## src/rtl/csr_trap_file.sv

```systemverilog
// ---------------------------------------------------------------------------
// csr_trap_file
//   Machine-mode CSR file sitting beside the W stage. Holds mstatus, mie, mip,
//   mtvec, mscratch, mepc, mcause, mtval, mcycle and minstret. Takes CSR
//   writes plus retire/exception/mret events from the pipeline, arbitrates
//   machine interrupts, and produces a same-cycle PC redirect (trap vector or
//   mepc) for pcselect.
//
// Ports
//   i_clk            clock
//   i_resetn         synchronous active-low reset
//   i_ra / o_rd      CSR read address / combinational read data
//   i_we, i_wa, i_wd CSR write strobe, address, data
//   i_retire         one instruction retired this cycle (minstret)
//   i_is_mret        MRET committing this cycle
//   i_exc_valid      synchronous exception at commit
//   i_exc_code       exception cause code
//   i_exc_pc         PC of the faulting / interrupted instruction
//   i_exc_tval       mtval value for an exception
//   i_irq_ok         pipeline can take an interrupt at i_exc_pc this cycle
//   i_irq_msi/mti/mei  machine software / timer / external interrupt levels
//   o_redirect_valid flush the pipeline and fetch from o_redirect_pc
//   o_redirect_pc    trap vector or mepc
//   o_mepc           current mepc
// ---------------------------------------------------------------------------
module csr_trap_file #(
   parameter int             XLEN        = 64,
   parameter bit             VECTORED_EN = 1'b1,
   parameter logic [XLEN-1:0] MEPC_RST   = 'h8000_0000
) (
   input  logic            i_clk,
   input  logic            i_resetn,
   input  logic [11:0]     i_ra,
   output logic [XLEN-1:0] o_rd,
   input  logic            i_we,
   input  logic [11:0]     i_wa,
   input  logic [XLEN-1:0] i_wd,
   input  logic            i_retire,
   input  logic            i_is_mret,
   input  logic            i_exc_valid,
   input  logic [4:0]      i_exc_code,
   input  logic [XLEN-1:0] i_exc_pc,
   input  logic [XLEN-1:0] i_exc_tval,
   input  logic            i_irq_ok,
   input  logic            i_irq_msi,
   input  logic            i_irq_mti,
   input  logic            i_irq_mei,
   output logic            o_redirect_valid,
   output logic [XLEN-1:0] o_redirect_pc,
   output logic [XLEN-1:0] o_mepc
);

   localparam logic [11:0] ADDR_MSTATUS  = 12'h300;
   localparam logic [11:0] ADDR_MIE      = 12'h304;
   localparam logic [11:0] ADDR_MTVEC    = 12'h305;
   localparam logic [11:0] ADDR_MSCRATCH = 12'h340;
   localparam logic [11:0] ADDR_MEPC     = 12'h341;
   localparam logic [11:0] ADDR_MCAUSE   = 12'h342;
   localparam logic [11:0] ADDR_MTVAL    = 12'h343;
   localparam logic [11:0] ADDR_MIP      = 12'h344;
   localparam logic [11:0] ADDR_MCYCLE   = 12'hB00;
   localparam logic [11:0] ADDR_MINSTRET = 12'hB02;

   // mstatus field positions
   localparam int MIE_BIT  = 3;
   localparam int MPIE_BIT = 7;

   // mstatus is stored without its top bit: sd is derived from fs/xs
   logic [XLEN-2:0] r_mstatus;
   logic [XLEN-1:0] r_mie;
   logic [XLEN-1:0] r_mtvec;
   logic [XLEN-1:0] r_mscratch;
   logic [XLEN-1:0] r_mepc;
   logic [XLEN-1:0] r_mcause;
   logic [XLEN-1:0] r_mtval;
   logic [XLEN-1:0] r_mcycle;
   logic [XLEN-1:0] r_minstret;
   // sampled interrupt levels {mei, mti, msi}
   logic [2:0]      r_mip;

   logic            w_sd;
   logic [XLEN-1:0] w_mipView;
   logic            w_ipMei;
   logic            w_ipMsi;
   logic            w_ipMti;
   logic            w_takeIrq;
   logic            w_trap;
   logic [4:0]      w_irqCode;
   logic [XLEN-1:0] w_cause;
   logic [XLEN-1:0] w_trapBase;
   logic [XLEN-1:0] w_trapPc;
   logic            w_useVector;

   assign w_sd = (r_mstatus[14:13] == 2'b11) | (r_mstatus[16:15] == 2'b11);

   // mip as seen by software: only the three sampled levels exist
   always_comb begin
      w_mipView     = '0;
      w_mipView[3]  = r_mip[0];
      w_mipView[7]  = r_mip[1];
      w_mipView[11] = r_mip[2];
   end

   assign w_ipMei = r_mie[11] & r_mip[2];
   assign w_ipMsi = r_mie[3]  & r_mip[0];
   assign w_ipMti = r_mie[7]  & r_mip[1];

   // An exception at commit always pre-empts an interrupt in the same cycle
   assign w_takeIrq = r_mstatus[MIE_BIT] & (w_ipMei | w_ipMsi | w_ipMti)
                      & i_irq_ok & ~i_exc_valid;
   assign w_trap    = i_exc_valid | w_takeIrq;

   // Interrupt priority: external, then software, then timer
   always_comb begin
      w_irqCode = 5'd7;
      if (w_ipMei)
         w_irqCode = 5'd11;
      else if (w_ipMsi)
         w_irqCode = 5'd3;
   end

   assign w_cause = i_exc_valid ? {{(XLEN-5){1'b0}}, i_exc_code}
                                : {1'b1, {(XLEN-6){1'b0}}, w_irqCode};

   // Vectored mode only applies to interrupts; exceptions go to the base
   assign w_trapBase  = {r_mtvec[XLEN-1:2], 2'b00};
   assign w_useVector = VECTORED_EN && (r_mtvec[1:0] == 2'b01) && !i_exc_valid;
   assign w_trapPc    = w_useVector
                        ? w_trapBase + {{(XLEN-7){1'b0}}, w_irqCode, 2'b00}
                        : w_trapBase;

   // Redirect is computed from the registers as they stand before this
   // cycle's update, and is suppressed while reset is asserted
   assign o_redirect_valid = i_resetn & (w_trap | i_is_mret);
   assign o_redirect_pc    = w_trap ? w_trapPc : r_mepc;
   assign o_mepc           = r_mepc;

   // Combinational CSR read port; unknown addresses read as zero
   always_comb begin
      o_rd = '0;
      case (i_ra)
         ADDR_MSTATUS:  o_rd = {w_sd, r_mstatus};
         ADDR_MIE:      o_rd = r_mie;
         ADDR_MTVEC:    o_rd = r_mtvec;
         ADDR_MSCRATCH: o_rd = r_mscratch;
         ADDR_MEPC:     o_rd = r_mepc;
         ADDR_MCAUSE:   o_rd = r_mcause;
         ADDR_MTVAL:    o_rd = r_mtval;
         ADDR_MIP:      o_rd = w_mipView;
         ADDR_MCYCLE:   o_rd = r_mcycle;
         ADDR_MINSTRET: o_rd = r_minstret;
         default:       o_rd = '0;
      endcase
   end

   // CSR state update. Later assignments in this block deliberately override
   // earlier ones: a counter write overrides the increment, and MRET's
   // mstatus fields override a simultaneous mstatus write. A trap drops any
   // CSR write in the same cycle.
   always_ff @(posedge i_clk) begin
      if (!i_resetn) begin
         r_mstatus  <= '0;
         r_mie      <= '0;
         r_mtvec    <= '0;
         r_mscratch <= '0;
         r_mepc     <= MEPC_RST;
         r_mcause   <= XLEN'(2);
         r_mtval    <= '0;
         r_mcycle   <= '0;
         r_minstret <= '0;
         r_mip      <= '0;
      end else begin
         r_mip    <= {i_irq_mei, i_irq_mti, i_irq_msi};
         r_mcycle <= r_mcycle + 1'b1;
         if (i_retire)
            r_minstret <= r_minstret + 1'b1;

         if (w_trap) begin
            r_mepc                <= {i_exc_pc[XLEN-1:2], 2'b00};
            r_mcause              <= w_cause;
            r_mtval               <= i_exc_valid ? i_exc_tval : '0;
            r_mstatus[MPIE_BIT]   <= r_mstatus[MIE_BIT];
            r_mstatus[MIE_BIT]    <= 1'b0;
            r_mstatus[12:11]      <= 2'b11;
         end else begin
            if (i_we) begin
               case (i_wa)
                  ADDR_MSTATUS:  r_mstatus  <= i_wd[XLEN-2:0];
                  ADDR_MIE:      r_mie      <= i_wd;
                  ADDR_MTVEC:    r_mtvec    <= i_wd;
                  ADDR_MSCRATCH: r_mscratch <= i_wd;
                  ADDR_MEPC:     r_mepc     <= {i_wd[XLEN-1:2], 2'b00};
                  ADDR_MCAUSE:   r_mcause   <= i_wd;
                  ADDR_MTVAL:    r_mtval    <= i_wd;
                  ADDR_MCYCLE:   r_mcycle   <= i_wd;
                  ADDR_MINSTRET: r_minstret <= i_wd;
                  default:       ;
               endcase
            end
            if (i_is_mret) begin
               r_mstatus[MIE_BIT]  <= r_mstatus[MPIE_BIT];
               r_mstatus[MPIE_BIT] <= 1'b1;
               r_mstatus[12:11]    <= 2'b00;
            end
         end
      end
   end

endmodule

```

## config.mk

```make
export PLATFORM = ihp-sg13g2
export DESIGN_NAME = csr_trap_file
export DESIGN_NICKNAME = d
export VERILOG_FILES = /design/src/rtl/csr_trap_file.sv
export SDC_FILE = /design/constraint.sdc
export NUM_CORES = 2
export LEC_CHECK = 0
export BUFFER_PORTS_ARGS = -buffer_cell sg13g2_buf_2
export CAP_MARGIN = 20
export CELL_PAD_IN_SITES_DETAIL_PLACEMENT = 0
export CELL_PAD_IN_SITES_GLOBAL_PLACEMENT = 2
export CORE_MARGIN = 22
export CORE_UTILIZATION = 36
export DETAILED_ROUTE_END_ITERATION = 8
export GPL_TIMING_DRIVEN = 0
export PLACE_DENSITY_LB_ADDON = 0.12
export SYNTH_ARGS = -nofsm -noshare
export SYNTH_HDL_FRONTEND = slang
export SYNTH_SLANG_ARGS = --single-unit
export TNS_END_PERCENT = 20
```

## constraint.sdc

```tcl
create_clock -name i_clk -period 1.4 [get_ports i_clk]
set_input_delay 0.21 -clock i_clk [delete_from_list [all_inputs] [get_ports i_clk]]
set_output_delay 0.21 -clock i_clk [all_outputs]
set_load 0.1 [all_outputs]
```

Word level (Yosys, flattened, before mapping)
Index checks and enable logic that the tools add are counted.
{ "word_totals": {"register_bits": 576, "input_bits": 231, "out_inout_bits": 193, "elab_cells": 102} }
{ "classes": {"add_sub_neg": 3, "n_eq_ne": 22, "n_mux": 30, "bitwise_logic": 15, "reduce_logical": 20} }
{ "ops": {"columns": ["op", "count"], "rows": [
  ["$mux W64", 20],
  ["$pmux W64 S10", 1],
  ["$eq A12 B10 Y1 const B", 15],
  ["$add A64 B1 Y64 const B", 2],
  ["$add A64 B7 Y64", 1],
  ["$eq A12 B12 Y1 const B", 4],
  ["$mux W13", 2],
  ["$reduce_and A3 Y1", 4],
  ["$reduce_bool A2 Y1", 6],
  ["$reduce_and A2 Y1", 5],
  ["$and A1 B1 Y1", 7],
  ["$reduce_bool A3 Y1", 2],
  ["$or A1 B1 Y1", 5],
  ["$eq A2 B2 Y1 const B", 2],
  ["$mux W2", 2],
  ["$mux W4", 1],
  ["$mux W1", 3],
  ["$mux W3", 1],
  ["$not A1 Y1", 3],
  ["$eq A2 B1 Y1 const B", 1],
  ["$reduce_or A2 Y1", 1],
  ["$logic_and A1 B1 Y1", 1],
  ["$logic_not A1 Y1", 1]
]} }

Longest topological paths before layout
{ "depth": {"ltp_word": 9, "mapped_depth": 12, "depth_no_buf": 6} }

Worst setup path before layout
Ideal clock, no wire load.
{ "synth_path": {"kind": "register to output", "startpoint": "register r_mtvec[37]", "endpoint": "output o_redirect_pc[50]", "arrival_ps": 1943, "required_time_ps": 1190, "slack_ps": -753, "stages_incl_launch_ff": 12, "path_buffers": 5, "cell_sequence": "dfrbpq_1 -> buf_4 -> and4_1 -> buf_2 -> and4_1 -> buf_1 -> nand3_1 -> buf_4 -> buf_4 -> nor4_2 -> xnor2_1 -> o21ai_1"} }
{ "synth_between": {"elab_chain_len": 3} }
{ "synth_rtl": {"columns": ["item", "line_no", "text"], "rows": [
  ["from (decl)", "71", "logic [XLEN-1:0] r_mtvec;"],
  ["from (signal assigned)", "190", "ADDR_MTVEC: r_mtvec <= i_wd;"],
  ["$add A64 B7 Y64", "129", "? w_trapBase + {{(XLEN-7){1'b0}}, w_irqCode, 2'b00}"],
  ["$mux W64", "129", null],
  ["$mux W64", "135", "assign o_redirect_pc = w_trap ? w_trapPc : r_mepc;"],
  ["to (decl)", "49", "output logic [XLEN-1:0] o_redirect_pc,"]
]} }
No other way between the ends.

Worst setup path in the final report
{ "layout_path": {"startpoint": "register r_mtvec[51]", "endpoint": "output o_redirect_pc[63]"} }
Same word-level chain as after synthesis.

==> run_results.csv <==
group,metric,value,unit
routing,dr_total_vias,35800,
setup_path,worstPathArrival,2560,ps
layout,multi_input_area,30200,sq um
layout,drive_gt1_frac,0.207,
setup_path,reg2reg_to,"r_mcycle[23]",
worst_hold_path,whs_endpoint,"r_mstatus[54]",
worst_hold_path,hold-path-cell-count,3,
layout,fin_util,0.509,
global_route,antenna_found_initial,6,
timing,period_share,1.98,
job,cap_violations,0,
logic_synthesis,yosysWarningCount,1,
logic_synthesis,ys_seq_area_frac,0.440,
routing,dr.pass1.iters,6,
worst_hold_path,hp-class,"in -> reg",
timing,hold_viol,0,
power_and_ir_drop,pwr-share-seq,0.542,
logic_synthesis,netlist_area,64100,sq um
floorplanning,taps,0,
timing,relSlewSlack,0.719,
power_and_ir_drop,cellLeakagePower,6090,nW
layout,fill_cells,10300,
floorplanning,design.die.area,217000,sq um
setup_path,worst_r2r_path_depth,13,
cts,clk_latency,360,ps
timing,final-max-slew-violation-count,0,
timing,tns,-331040,ps
floorplanning,initial_core_util,0.362,
timing,whs,96.6,ps
cts,clk_path_buf_depth,3,
power_and_ir_drop,irDropWorstVdd,13300,uV
cts,root_buffer,"buf_16",
layout,fin_area,90100,sq um
layout,finalNetCount,5965,
global_route,grt_pass1_wl,340000,um
timing,finalWorstSetupSlack,-1370,ps
routing,drt_iter0_drc,2615,
floorplanning,pin_count,424,
cts,htreeDepth,4,
setup_path,crit_start,"r_mtvec[51]",
routing,routed_wl,255000,um
timing,setup-violations-final,699,
floorplanning,row_count,111,
setup_path,cp-end-kind,"output pin",
worst_hold_path,hold_path_startpoint,"i_wd[54]",
setup_path,r2r_start,"r_mie[11]",
routing,avgRoutedWirePerCell,44.4,um
logic_synthesis,ys_types,37,
logic_synthesis,synth.ff_latch_count,576,
cts,cts_tree,"built",
place,dp_hpwl,206000,um
setup_path,critPathRequiredTime,1190,ps
logic_synthesis,syn_area_per_cell,15.8,sq um
run_status,outcome,"finished with violations",
power_and_ir_drop,clkPwrFrac,0.376,
routing,viasPerCell,6.23,
cts,cts.sinks,576,
setup_path,critPathLaunchType,"flop",
floorplanning,die_w,466,um
setup_path,reg2reg_slack,-700,ps
run_status,violations,"max-fanout violations, negative setup slack",
layout,syn2layout_area_growth,40.6,%
timing,skew,11.9,ps
timing,rsz0062_at_grt,"yes",
place,gp_congestion,0.520,
place,placed_area,74400,sq um
timing,fmax,361,MHz
power_and_ir_drop,combPwrFrac,0.082,
global_route,grt_pass1_vias,35300,
setup_path,crit_fanout,7,
power_and_ir_drop,power.density,466,nW/um^2
routing,antenna_left,0,
power_and_ir_drop,p_sw,8.13,mW
global_route,grt_max_degree,17,
cts,cts_made_buffers,89,
timing,fin_crit,2770,ps
timing,drv_fanout,2,
routing,drc,0,
timing,worstMarginPinSlew,706,ps
floorplanning,die-height,466,um
layout,seqCellArea,28300,sq um
setup_path,critical_path_class,"reg -> out",
power_and_ir_drop,switching_share,0.194,
global_route,gr-total-overflow,0,
logic_synthesis,syn_inst,4060,
floorplanning,fp.coreArea,177000,sq um
power_and_ir_drop,p_int,33.8,mW
global_route,grtUsageTotal,0.148,
place,portBuffers,344,
cts,clk_pin_slew_worst_paths,30,ps
## cells in the mapped netlist, drive strengths merged
cell    number  area, sq um
dfrbpq     576        28200
buf        574         5820
nand2      467         3400
a21oi      367         3350
a22oi      248         2690
mux2       199         3610
nor2       197         1450
o21ai      190         1720
nor3       173         1710
xnor2      139         2020
nor2b      133         1210
nand3      129         1170
nand2b     127         1150
nand4      121         1320
and2       111         1010
nor4        79         1500
a221oi      68          987
inv         55          299
xor2        48          697
and4        27          392
and3        13          165
or2          7         63.5
a21o         3         38.1
or3          3         38.1
or4          3         43.5
nand3b       1         12.7
tiehi        1         7.26
tielo        1         7.26
## worst max-delay path, cell delays in order, from the launching register on
cell and delay [ps]:
dfrbpq_2 200, nand4_1 140, buf_2 120, nor4_2 360, nand4_1 510, buf_4 220, buf_1 90, nor4_2 120
xnor2_1 100, o21ai_1 160, buf_8 160
## cell families (layout without fill, tap and decap cells)
group / Yosys count / count (layout) / synth area share
and+or+nand+nor: 1591 / 1591 / 0.228
AOI/OAI and AO/OA: 876 / 876 / 0.137
buffers and inverters: 629 / 1731 / 0.0954
DFF: 576 / 576 / 0.440
muxes: 199 / 199 / 0.0563
xor gates and xnor gates: 187 / 187 / 0.0423
other: 2 / 583 / 0.000226
## layout make-up
class	instances	area share
multi-input cells	2853	0.335
tie cells	580	0.0467
repair buffers	1056	0.174
inverters	55	0.00340
flip-flops and latches	576	0.314
plain buffers	523	0.0781
diodes	3	0.000181
clock buffers	97	0.0488
## power by group through the flow
stage	Sequential (mW)	Clock [mW]	Combinational (mW)
after floorplan	23.3	0	1.39
after global placement	22.9	0	2.72
after detailed placement	22.9	0	2.94
after CTS	22.7	15.7	3.36
after global routing	22.8	16.3	3.68
final	22.8	15.8	3.45
## metal layers
layer / vias to the layer above / share of wire / track usage / wire [um]
Metal4: 21 / 0.050 / 0.00983 / 12900
Metal2: 17300 / 0.46 / 0.327 / 118000
Metal5: - / 0.0015 / 0.000499 / 370
Metal1: 17300 / - / - / -
Metal3: 1171 / 0.48 / 0.260 / 123000
## sequential cells by signal, indices dropped and copies added (netlist names)
signal / flops
o_mepc: 62
r_mcause: 64
r_mcycle: 64
r_mie: 64
r_minstret: 64
r_mip: 3
r_mscratch: 64
r_mstatus: 63
r_mtval: 64
r_mtvec: 64
## worst max-delay path by stage
stage	end	slack [ps]	depth (start not counted)
after global routing	o_redirect_pc[63]	-1570	10
after global placement	o_redirect_pc[59]	-1320	10
final	o_redirect_pc[63]	-1370	10
after floorplan	o_redirect_pc[39]	-690	9
after detailed placement	o_rd[46]	-2150	13
after CTS	o_redirect_pc[61]	-1410	10
## repair_timing
item                                    in CTS  in global routing
pin swaps                                  228                200
endpoints found under the setup margin     700                699
endpoints found under the hold margin       67                  0
hold buffers                                67                  0
resized for setup                          765                377
setup buffers                              144                146
## metrics by stage
step	worst slack, ps	cells	power [mW]
finish	-1370	5743	42.0
global route	-1570	5741	42.8
CTS	-1410	5621	41.8
detailed placement	-2150	5358	25.9
global placement	-1320	4982	25.6
floorplan	-686	4638	24.6
## cells in the final DEF (no fill, tap or decap), types with 13 or more instances in the layout
master           n
buf_8          268
buf_4          120
xnor2_1        139
and2_1         111
and3_1          13
mux2_1         199
dfrbpq_2        29
nor4_2          72
tiehi          576
nor2b_1        133
dfrbpq_1       547
nor2_1         179
a21oi_1        354
buf_2          377
nor2_2          18
inv_1           53
nand4_1        121
dlygate4sd3_1   67
a21oi_2         13
buf_16         222
buf_1          622
nand2_1        436
and4_1          25
a22oi_1        248
nand3_1        129
nand2_2         31
o21ai_1        190
xor2_1          48
nor3_1         144
nand2b_1       125
a221oi_1        68
nor3_2          29
Note: power is estimated with default switching activity, not from simulation.
